$ cat src/rtl/keypad_bcd_scanner_pkg.sv
// Purpose: FSM state type, elevator key codes and keypad key-map helpers.
// Latency: pure combinational helpers, no state.
// Backpressure: none; the codes are consumed by the scanner and the elevator.
package keypad_bcd_scanner_pkg;

  typedef enum logic [1:0] {
    SCAN     = 2'd0,
    DEBOUNCE = 2'd1,
    EMIT     = 2'd2,
    RELEASE  = 2'd3
  } state_t;

  localparam logic [3:0] KEY_LOGIN   = 4'b1011;
  localparam logic [3:0] KEY_ADDUSER = 4'b1100;
  localparam logic [3:0] KEY_ENTER   = 4'b1101;
  localparam logic [3:0] KEY_REMOVE  = 4'b1110;
  localparam logic [3:0] KEY_CLEAR   = 4'b1010;

  // Returns {mapped, code}; r3c3 has no key behind it.
  function automatic logic [4:0] key_lookup(input logic [1:0] row, input logic [1:0] col);
    logic [4:0] res;
    case ({row, col})
      4'h0:    res = {1'b1, 4'b0001};
      4'h1:    res = {1'b1, 4'b0010};
      4'h2:    res = {1'b1, 4'b0011};
      4'h3:    res = {1'b1, KEY_LOGIN};
      4'h4:    res = {1'b1, 4'b0100};
      4'h5:    res = {1'b1, 4'b0101};
      4'h6:    res = {1'b1, 4'b0110};
      4'h7:    res = {1'b1, KEY_ADDUSER};
      4'h8:    res = {1'b1, 4'b0111};
      4'h9:    res = {1'b1, 4'b1000};
      4'hA:    res = {1'b1, 4'b1001};
      4'hB:    res = {1'b1, KEY_ENTER};
      4'hC:    res = {1'b1, KEY_CLEAR};
      4'hD:    res = {1'b1, 4'b0000};
      4'hE:    res = {1'b1, KEY_REMOVE};
      default: res = 5'b0_0000;
    endcase
    return res;
  endfunction

  // Index of the lowest low bit of an active-low column pattern.
  function automatic logic [1:0] col_index(input logic [3:0] cols_n);
    logic [1:0] idx;
    if (!cols_n[0])      idx = 2'd0;
    else if (!cols_n[1]) idx = 2'd1;
    else if (!cols_n[2]) idx = 2'd2;
    else                 idx = 2'd3;
    return idx;
  endfunction

endpackage

$ cat src/rtl/keypad_bcd_scanner_if.sv
// Purpose: keypad pins plus the BCD_management bus toward the elevator.
// Latency: wires only.
// Backpressure: none; key_valid is a fire-and-forget strobe.
interface keypad_bcd_scanner_if;
  logic [3:0] cols;
  logic [3:0] rows;
  logic [3:0] BCD_management;
  logic       key_valid;

  modport master (input cols, output rows, output BCD_management, output key_valid);
  modport slave  (output cols, input rows, input BCD_management, input key_valid);
endinterface

$ cat src/rtl/keypad_bcd_scanner_sync2.sv
// Purpose: 2-FF synchronizer for the asynchronous column sense lines.
// Latency: 2 clocks.
// Backpressure: none; resets to the idle (all released) pattern.
module sync2 (
  input  logic       clk,
  input  logic       rst,
  input  logic [3:0] d,
  output logic [3:0] q
);
  logic [3:0] meta;

  // Two back-to-back flops; reset value means "no key down".
  always_ff @(posedge clk) begin
    if (!rst) begin
      meta <= 4'b1111;
      q    <= 4'b1111;
    end else begin
      meta <= d;
      q    <= meta;
    end
  end
endmodule

$ cat src/rtl/keypad_bcd_scanner.sv
// Purpose: scans the 4x4 keypad and emits one debounced code per key press.
// Latency: 2 sync clocks + row dwell + DEBOUNCE_CYCLES+1 clocks to key_valid.
// Backpressure: none; key_valid pulses HOLD_CYCLES clocks, code held afterwards.
module keypad_bcd_scanner
  import keypad_bcd_scanner_pkg::*;
#(
  parameter int SCAN_DIV        = 16,
  parameter int DEBOUNCE_CYCLES = 1000,
  parameter int HOLD_CYCLES     = 2
) (
  input logic                    CLK,
  input logic                    RST,
  keypad_bcd_scanner_if.master   kp
);
  localparam int DW = $clog2(SCAN_DIV + 1);
  localparam int BW = $clog2(DEBOUNCE_CYCLES + 1);
  localparam int HW = $clog2(HOLD_CYCLES + 1);
  localparam logic [DW-1:0] DIV_LAST = DW'(SCAN_DIV - 1);
  localparam logic [BW-1:0] DEB_MAX  = BW'(DEBOUNCE_CYCLES);
  localparam logic [HW-1:0] HOLD_MAX = HW'(HOLD_CYCLES);

  state_t        state, state_nxt;
  logic [1:0]    row_idx, row_idx_nxt;
  logic [DW-1:0] div_cnt, div_cnt_nxt;
  logic [BW-1:0] deb_cnt, deb_cnt_nxt, deb_inc;
  logic [HW-1:0] hold_cnt, hold_cnt_nxt;
  logic [3:0]    lat_cs, lat_cs_nxt;
  logic [3:0]    bcd, bcd_nxt;
  logic          kv, kv_nxt;
  logic [3:0]    cs;
  logic          single_low;
  logic [4:0]    scan_key, lat_key;

  sync2 u_sync (.clk(CLK), .rst(RST), .d(kp.cols), .q(cs));

  assign single_low = ($countones(~cs) == 1);
  assign scan_key   = key_lookup(row_idx, col_index(cs));
  assign lat_key    = key_lookup(row_idx, col_index(lat_cs));
  assign deb_inc    = deb_cnt + BW'(1);

  // Next-state, counters and output registers' next values.
  always_comb begin
    state_nxt    = state;
    row_idx_nxt  = row_idx;
    div_cnt_nxt  = div_cnt;
    deb_cnt_nxt  = deb_cnt;
    hold_cnt_nxt = hold_cnt;
    lat_cs_nxt   = lat_cs;
    bcd_nxt      = bcd;
    kv_nxt       = 1'b0;
    case (state)
      SCAN: begin
        if (div_cnt == DIV_LAST) begin
          div_cnt_nxt = '0;
          // Only a single, mapped key freezes the row; ghosts keep scanning.
          if (single_low && scan_key[4]) begin
            lat_cs_nxt  = cs;
            deb_cnt_nxt = '0;
            state_nxt   = DEBOUNCE;
          end else begin
            row_idx_nxt = row_idx + 2'd1;
          end
        end else begin
          div_cnt_nxt = div_cnt + DW'(1);
        end
      end
      DEBOUNCE: begin
        if (cs != lat_cs) begin
          deb_cnt_nxt = '0;
          div_cnt_nxt = '0;
          row_idx_nxt = row_idx + 2'd1;
          state_nxt   = SCAN;
        end else if (deb_inc == DEB_MAX) begin
          deb_cnt_nxt  = '0;
          hold_cnt_nxt = '0;
          bcd_nxt      = lat_key[3:0];
          state_nxt    = EMIT;
        end else begin
          deb_cnt_nxt = deb_inc;
        end
      end
      EMIT: begin
        if (hold_cnt == HOLD_MAX) begin
          state_nxt = RELEASE;
        end else begin
          kv_nxt       = 1'b1;
          hold_cnt_nxt = hold_cnt + HW'(1);
        end
      end
      RELEASE: begin
        if (cs != 4'b1111) begin
          deb_cnt_nxt = '0;
        end else if (deb_inc == DEB_MAX) begin
          deb_cnt_nxt = '0;
          div_cnt_nxt = '0;
          row_idx_nxt = 2'd0;
          state_nxt   = SCAN;
        end else begin
          deb_cnt_nxt = deb_inc;
        end
      end
      default: state_nxt = SCAN;
    endcase
  end

  // State and datapath registers with synchronous active-low reset.
  always_ff @(posedge CLK) begin
    if (!RST) begin
      state    <= SCAN;
      row_idx  <= 2'd0;
      div_cnt  <= '0;
      deb_cnt  <= '0;
      hold_cnt <= '0;
      lat_cs   <= 4'b1111;
      bcd      <= 4'b0000;
      kv       <= 1'b0;
    end else begin
      state    <= state_nxt;
      row_idx  <= row_idx_nxt;
      div_cnt  <= div_cnt_nxt;
      deb_cnt  <= deb_cnt_nxt;
      hold_cnt <= hold_cnt_nxt;
      lat_cs   <= lat_cs_nxt;
      bcd      <= bcd_nxt;
      kv       <= kv_nxt;
    end
  end

  assign kp.rows           = ~(4'b0001 << row_idx);
  assign kp.BCD_management = bcd;
  assign kp.key_valid      = kv;
endmodule
$ cat src/flat_wrapper.sv
// flat-port wrapper written by rule: the top's interface ports become plain ports
module keypad_bcd_scanner_flat import keypad_bcd_scanner_pkg::*;
#(
  parameter int SCAN_DIV        = 16,
  parameter int DEBOUNCE_CYCLES = 1000,
  parameter int HOLD_CYCLES     = 2
)
  (CLK, RST, kp_cols, kp_rows, kp_BCD_management, kp_key_valid);
  keypad_bcd_scanner_if kp_i ();
  input logic CLK;
  input logic RST;
  input wire logic [$bits(kp_i.cols)-1:0] kp_cols;
  output wire logic [$bits(kp_i.rows)-1:0] kp_rows;
  output wire logic [$bits(kp_i.BCD_management)-1:0] kp_BCD_management;
  output wire logic [$bits(kp_i.key_valid)-1:0] kp_key_valid;
  assign kp_i.cols = kp_cols;
  assign kp_rows = kp_i.rows;
  assign kp_BCD_management = kp_i.BCD_management;
  assign kp_key_valid = kp_i.key_valid;
  keypad_bcd_scanner #(.SCAN_DIV(SCAN_DIV), .DEBOUNCE_CYCLES(DEBOUNCE_CYCLES), .HOLD_CYCLES(HOLD_CYCLES)) u_core (.CLK(CLK), .RST(RST), .kp(kp_i));
endmodule
$ cat config.mk
export PLATFORM = asap7
export DESIGN_NAME = keypad_bcd_scanner_flat
export DESIGN_NICKNAME = d
export VERILOG_FILES = /design/src/rtl/keypad_bcd_scanner_pkg.sv /design/src/rtl/keypad_bcd_scanner_if.sv /design/src/rtl/keypad_bcd_scanner_sync2.sv /design/src/rtl/keypad_bcd_scanner.sv /design/src/flat_wrapper.sv
export SDC_FILE = /design/constraint.sdc
export NUM_CORES = 1
export LEC_CHECK = 0
export ABC_AREA = 1
export ABC_CLOCK_PERIOD_IN_PS = 411
export BUFFER_PORTS_ARGS = -buffer_cell BUFx2_ASAP7_75t_R
export CORE_ASPECT_RATIO = 1.25
export CORE_MARGIN = 1
export CORE_UTILIZATION = 60
export CORNER = BC
export CTS_CLUSTER_DIAMETER = 30
export CTS_CLUSTER_SIZE = 20
export DETAILED_ROUTE_END_ITERATION = 7
export PLACE_DENSITY = 0.89
export SYNTH_ARGS = -nofsm -noshare
export SYNTH_HDL_FRONTEND = slang
export SYNTH_SLANG_ARGS = --single-unit
export TNS_END_PERCENT = 5
$ cat constraint.sdc
# times in ps, capacitances in fF
create_clock -name CLK -period 411 [get_ports CLK]
set_input_delay 123.3 -clock CLK [delete_from_list [all_inputs] [get_ports CLK]]
set_output_delay 123.3 -clock CLK [all_outputs]
set_load 1 [all_outputs]
==> results of run 1 <==
==> metrics by stage <==
step | area, um^2 | cells | power, uW | util
floorplan | 34.5 | 285 | 408 | -
global placement | 36.5 | 351 | 427 | 0.646
detailed placement | 36.5 | 351 | 429 | 0.646
CTS | 37.1 | 359 | 498 | 0.657
global route | 37.1 | 359 | 514 | 0.657
finish | 37.1 | 359 | 497 | 0.657
==> layout make-up <==
type / instances / area (um^2) / share of cell area
clock buffer: 5 / 0.365 / 0.00982
multi-input combinational: 193 / 20.7 / 0.556
timing repair buffer: 14 / 1.02 / 0.0275
inverter: 44 / 1.95 / 0.0526
clock inverter: 3 / 0.248 / 0.00667
sequential: 38 / 11.1 / 0.298
tap: 62 / 1.81 / 0.0487
==> cell usage after synthesis, drive strengths merged <==
library cell	n	area share
AND3	10	0.025
AOI21	15	0.051
AO32	2	0.0068
INV	44	0.057
NOR3	2	0.0093
DFFHQN	38	0.32
NAND2	36	0.10
OR4	4	0.012
BUF	10	0.024
OA21	25	0.074
NAND3	5	0.023
NOR2	35	0.11
AND4	1	0.0030
AO21	12	0.030
AND2	11	0.028
XOR2	8	0.037
XNOR2	4	0.019
OAI21	18	0.061
OR2	5	0.013
==> power groups by stage <==
stage	clock, uW	sequential, uW	combinational [uW]
after floorplan	0	190	219
after global placement	0	203	224
after detailed placement	0	203	226
after CTS	74.3	197	227
after global routing	77.8	199	237
final	73.5	197	226
==> logic make-up after synthesis <==
kind of cell | after synthesis
DFF | 38
buffers and inverters | 54
xor gates and xnor gates | 12
and+or+nand+nor | 109
AOI/OAI and AO/OA | 72
==> metal layers <==
metal / part of all wire / wire length, um / up-vias / track usage
M1: - / - / 925 / -
M7: 0 / 0 / - / 0
M2: 0.40 / 207 / 1211 / 0.168
M3: 0.52 / 270 / 89 / 0.156
M6: 0 / 0 / 0 / 0
M4: 0.060 / 31 / 14 / 0.0197
M5: 0.023 / 12 / 0 / 0.0190
==> registers in the layout (all words and copies together), names as in the netlist <==
register and count:
u_core.div_cnt 5, u_core.kp.BCD_management 4, u_core.hold_cnt 2, u_core.u_sync.q 4, u_core.state 2, u_core.lat_cs 4
u_core.u_sync.meta 4, u_core.kp.key_valid 1, u_core.row_idx 2, u_core.deb_cnt 10
==> how the worst max path moves through the flow <==
| stage | from | end | slack [ps] | depth (start not counted) |
|---|---|---|---|---|
| global route | u_core.row_idx[0] | kp_rows[3] | 108 | 3 |
| detailed placement | RST | u_core.kp.BCD_management[3] | 124 | 4 |
| finish | u_core.row_idx[0] | kp_rows[3] | 114 | 3 |
| CTS | u_core.row_idx[0] | kp_rows[3] | 115 | 3 |
| global placement | RST | u_core.state[0] | 126 | 4 |
| floorplan | RST | u_core.kp.BCD_management[2] | 189 | 5 |
==> flow_metrics.env, run 1 <==
export IMPL_seqPwrFrac=0.397
export IMPL_vdd_drop_max_v=0.00317
export IMPL_hold_class="register to register"
export IMPL_numCtsBuffers=5
export IMPL_coreArea_um2=56.5
export IMPL_p_clk_frac=0.148
export IMPL_r2r_start="u_core.state[0]"
export IMPL_r2r_end="u_core.row_idx[0]"
export IMPL_dieArea_um2=92.1
export IMPL_critPathArrivalTime_ps=174
export IMPL_switching_share=0.425
export IMPL_ys_seq_area_frac=0.321
export IMPL_drtIter0Drc=44
export IMPL_wire_per_inst_um=1.45
export IMPL_antenna_cells=0
export IMPL_p_leak_uw=0.0235
export IMPL_clock_skew_ps=4.50
export IMPL_vias_per_cell=6.24
export IMPL_relSlewSlack=0.674
export IMPL_synthXorXnorAreaFrac=0.0557
export IMPL_synth_comb_area_leader="simple AND/OR/NAND/NOR gates"
export IMPL_cp_end_kind="primary output"
export IMPL_drive_gt1_frac=0.313
export IMPL_tns_ps=0
export IMPL_finalCriticalPeriod_ps=297
export IMPL_cts_root_buf="BUFx2"
export IMPL_start_util=0.611
export IMPL_path_cells="INVx1 > NAND2x1 > BUFx2"
export IMPL_finalMaxSlewViolations=0
export IMPL_synth_compound_area_frac=0.222
export IMPL_fill_cells=313
export IMPL_path_clk_slew_ps=30
export IMPL_syn_nets=291
export IMPL_rsz0062_at_grt="no"
export IMPL_period_share=0.723
export IMPL_critical_path_top_delay_family="flip-flops"
export IMPL_cts_setup_buffers=0
export IMPL_routed_wl_um=521
export IMPL_numPortBuffers=14
export IMPL_yosys_area_share_simple=0.320
export IMPL_ys_ff_latch=38
export IMPL_die_h_um=10.5
export IMPL_switchingPower_uw=211
export IMPL_ctsResizeCount=0
export IMPL_hold_buffers=0
export IMPL_gp_congestion=0.510
export IMPL_slowest_stage="DFFHQNx1"
export IMPL_path_class="register to primary output"
export IMPL_status="finished clean"
export IMPL_reg2reg_depth=8
export IMPL_yosys_warnings=1
export IMPL_grt_overflow_total=0
export IMPL_intPower_uw=286
export IMPL_grt_pass1_wl_um=893
export IMPL_r2r_setup_slack_ps=164
export IMPL_vias=2239
export IMPL_hold_start="u_core.u_sync.meta[1]"
export IMPL_grt_total_usage=0.0750
export IMPL_synth_distinct_cells=24
export IMPL_cp_max_fo=9
export IMPL_drv_cap=0
export IMPL_finalWorstSetupSlack_ps=114
export IMPL_area_growth_synth_to_final_pct=7.51
export IMPL_dp_hpwl_um=413
export IMPL_clockBufferDepth=2
export IMPL_cts_tree="built"
export IMPL_worst_pin_slew_ps=104
export IMPL_netlist_area_um2=34.5
export IMPL_min_path_cells=1
export IMPL_timing_final_hold_violations=0
export IMPL_fp_dieW_um=8.79
export IMPL_critPathMaxStageDelay_ps=64
export IMPL_drc_errors=0
export IMPL_final_cell_mix="INVx1, DFFHQNx1, NAND2x1, OA21x2, NOR2x1"
export IMPL_grt_pass1_vias=2089
export IMPL_synthAdderAreaFrac=0
export IMPL_io_pins=15
export IMPL_clk_latency_ps=41
export IMPL_syn_area_per_cell_um2=0.121
export IMPL_grt_max_degree=26
export IMPL_clock_fmax_mhz=3370
export IMPL_finalSetupViolations=0
export IMPL_cts_max_level=2
export IMPL_layout_commonest_cell="INVx1"
export IMPL_critPathLaunchType="register"
export IMPL_core_rowCount=31
export IMPL_place_ws_ps=124
export IMPL_cts_num_sinks=38
export IMPL_ant_nets=0
export IMPL_first_pass_iters=2
export IMPL_syn_inst=285
export IMPL_hold_worst_slack_ps=30.4
export IMPL_path_buf_inv=2
export IMPL_combPwrFrac=0.455
export IMPL_min_to="u_core.u_sync.q[1]"
export IMPL_nNetsFinal=302
export IMPL_p_per_area_nw_per_um2=13400
export IMPL_crit_required_ps=288
Power figures use the tool's default switching activity.
==> inputs of run 2 (changes only) <==
- ABC_CLOCK_PERIOD_IN_PS: 411 -> 280
- clock period: 411 -> 280 ps (I/O delays scaled with it)
==> run 2 against run 1 <==
Effect of this change:
- clock skew down 0.85 ps
- final cell count up 0.56%
- die area unchanged
- register-to-register slack worse by 100 ps
- count of clock-buffer cells in the layout up 1
- first-iteration DRC count down 61%
- worst hold slack better by 1.5 ps
- sequential share of layout area down 0.15 points
- highest routed layer unchanged
- combinational power up 49%
- worst setup slack worse by 89 ps
- core utilization up 0.34 points
- sequential cell count unchanged
==> flow_metrics.env, run 2 (synthesis results as in run 1) <==
export IMPL_drt_m2_wl_um=186
export IMPL_clock_fmax_mhz=3920
export IMPL_largest_register="u_core.deb_cnt"
export IMPL_fill_cells=302
export IMPL_rsz0062_at_grt="no"
export IMPL_relSlewSlack=0.710
export IMPL_hold_buffers=0
export IMPL_cts_tree="built"
export IMPL_grt_total_usage=0.0757
export IMPL_cp_end_kind="primary output"
export IMPL_cts_setup_buffers=0
export IMPL_start_util=0.611
export IMPL_cp_max_fo=9
export IMPL_critPathLaunchType="register"
export IMPL_clk_latency_ps=40
export IMPL_cts_max_level=2
export IMPL_area_growth_synth_to_final_pct=8.06
export IMPL_ant_nets=0
export IMPL_worst_pin_slew_ps=92.9
export IMPL_finalCriticalPeriod_ps=255
export IMPL_period_share=0.912
export IMPL_seq_area_um2=11.1
export IMPL_clockBufferDepth=2
export IMPL_finalMaxSlewViolations=0
export IMPL_p_per_area_nw_per_um2=19700
export IMPL_cts_num_sinks=38
export IMPL_status="finished clean"
export IMPL_multi_input_area_um2=20.7
export IMPL_placed_area_um2=36.7
export IMPL_tns_ps=0
export IMPL_grt_overflow_total=0
export IMPL_drc_errors=0
export IMPL_antenna_cells=0
export IMPL_cts_root_buf="BUFx2"
export IMPL_wl_m4_um=33
export IMPL_first_pass_iters=2
export IMPL_critPathArrivalTime_ps=171
export IMPL_nNetsFinal=304
export IMPL_path_clk_slew_ps=28
export IMPL_final_core_util=0.661
export IMPL_final_cells=361
export IMPL_routed_wl_um=523
export IMPL_top_regs="u_core.deb_cnt (10), u_core.div_cnt (5)"
export IMPL_final_area_um2=37.3
export IMPL_vias_per_cell=6.20
export IMPL_p_leak_uw=0.0237
export IMPL_numPortBuffers=14
export IMPL_largest_reg_flops=10
export IMPL_path_class="register to primary output"
export IMPL_placedCellCount=353
export IMPL_dp_hpwl_um=414
export IMPL_die_h_um=10.5
export IMPL_grt_max_degree=25
export IMPL_dieArea_um2=92.1
export IMPL_timing_final_hold_violations=0
export IMPL_drive_gt1_frac=0.318
export IMPL_drv_cap=0
export IMPL_ctsResizeCount=0
export IMPL_grt_pass1_vias=2192
export IMPL_clock_skew_ps=3.64
export IMPL_crit_required_ps=196
export IMPL_dr_wl_m3_um=291
export IMPL_gp_congestion=0.514
export IMPL_vias=2240
export IMPL_vdd_drop_max_v=0.00471
export IMPL_core_rowCount=31
export IMPL_grt_pass1_wl_um=911
export IMPL_coreArea_um2=56.5
export IMPL_final_cell_mix="INVx1, DFFHQNx1, NAND2x1, OA21x2, NOR2x1"
export IMPL_layout_commonest_cell="INVx1"
export IMPL_numCtsBuffers=5
export IMPL_io_pins=15
export IMPL_wire_per_inst_um=1.45
export IMPL_drtIter0Drc=17
export IMPL_fp_dieW_um=8.79
export IMPL_finalSetupViolations=0
export IMPL_hold_class="register to register"
[run 2: changes by cell type in the layout (fill, tap and decap cells not counted)]
| cell | delta |
|---|---|
| BUFx3 | +2 |
| BUFx4f | +1 |
| INVx5 | -1 |
[run 2: per-layer routing]
| layer | GRT usage | share of wire | up-vias |
|---|---|---|---|
| M6 | 0 | 0 | 0 |
| M4 | 0.0219 | 0.063 | 15 |
| M7 | 0 | 0 | - |
| M1 | - | - | 929 |
| M2 | 0.148 | 0.36 | 1205 |
| M3 | 0.175 | 0.56 | 91 |
| M5 | 0.0186 | 0.023 | 0 |
[run 2: through the flow]
step	total power [uW]	hold slack, ps	setup WS, ps
6_report	735	31.9	24.8
5_1_grt	760	33.6	17.9
4_1_cts	737	32.3	24.5
3_5_place_dp	634	31.2	68.6
3_3_place_gp	630	30.6	71.7
2_1_floorplan	599	30.4	81.2
[run 2: worst max-delay path, stage by stage (launching register included)]
cell	delay [ps]
DFFHQNx1	63
INVx1	32
NAND2x1	19
BUFx2	17
[run 2: power breakdown]
part | internal (uW) | switching, uW
clock | 36.8 | 72.8
sequential | 251 | 38.0
combinational | 140 | 196
total | 428 | 307
[run 2: area by class of cell]
type                            count  share of cell area
Multi-Input combinational cell    193               0.554
Sequential cell                    38               0.297
Inverter                           44              0.0523
Tap cell                           62              0.0484
Timing Repair Buffer               16              0.0320
Clock buffer                        6              0.0129
Clock inverter                      2             0.00391
[run 2: path summary, 6_finish.rpt]
check / slack, ps / to / depth (start not counted) / start
max: 25 / kp_rows[3] / 3 / u_core.row_idx[0]
min reg2reg: 32 / u_core.u_sync.q[1] / 1 / u_core.u_sync.meta[1]
max reg2reg: 64 / u_core.hold_cnt[0] / 10 / u_core.deb_cnt[0]
min: 32 / u_core.u_sync.q[1] / 1 / u_core.u_sync.meta[1]
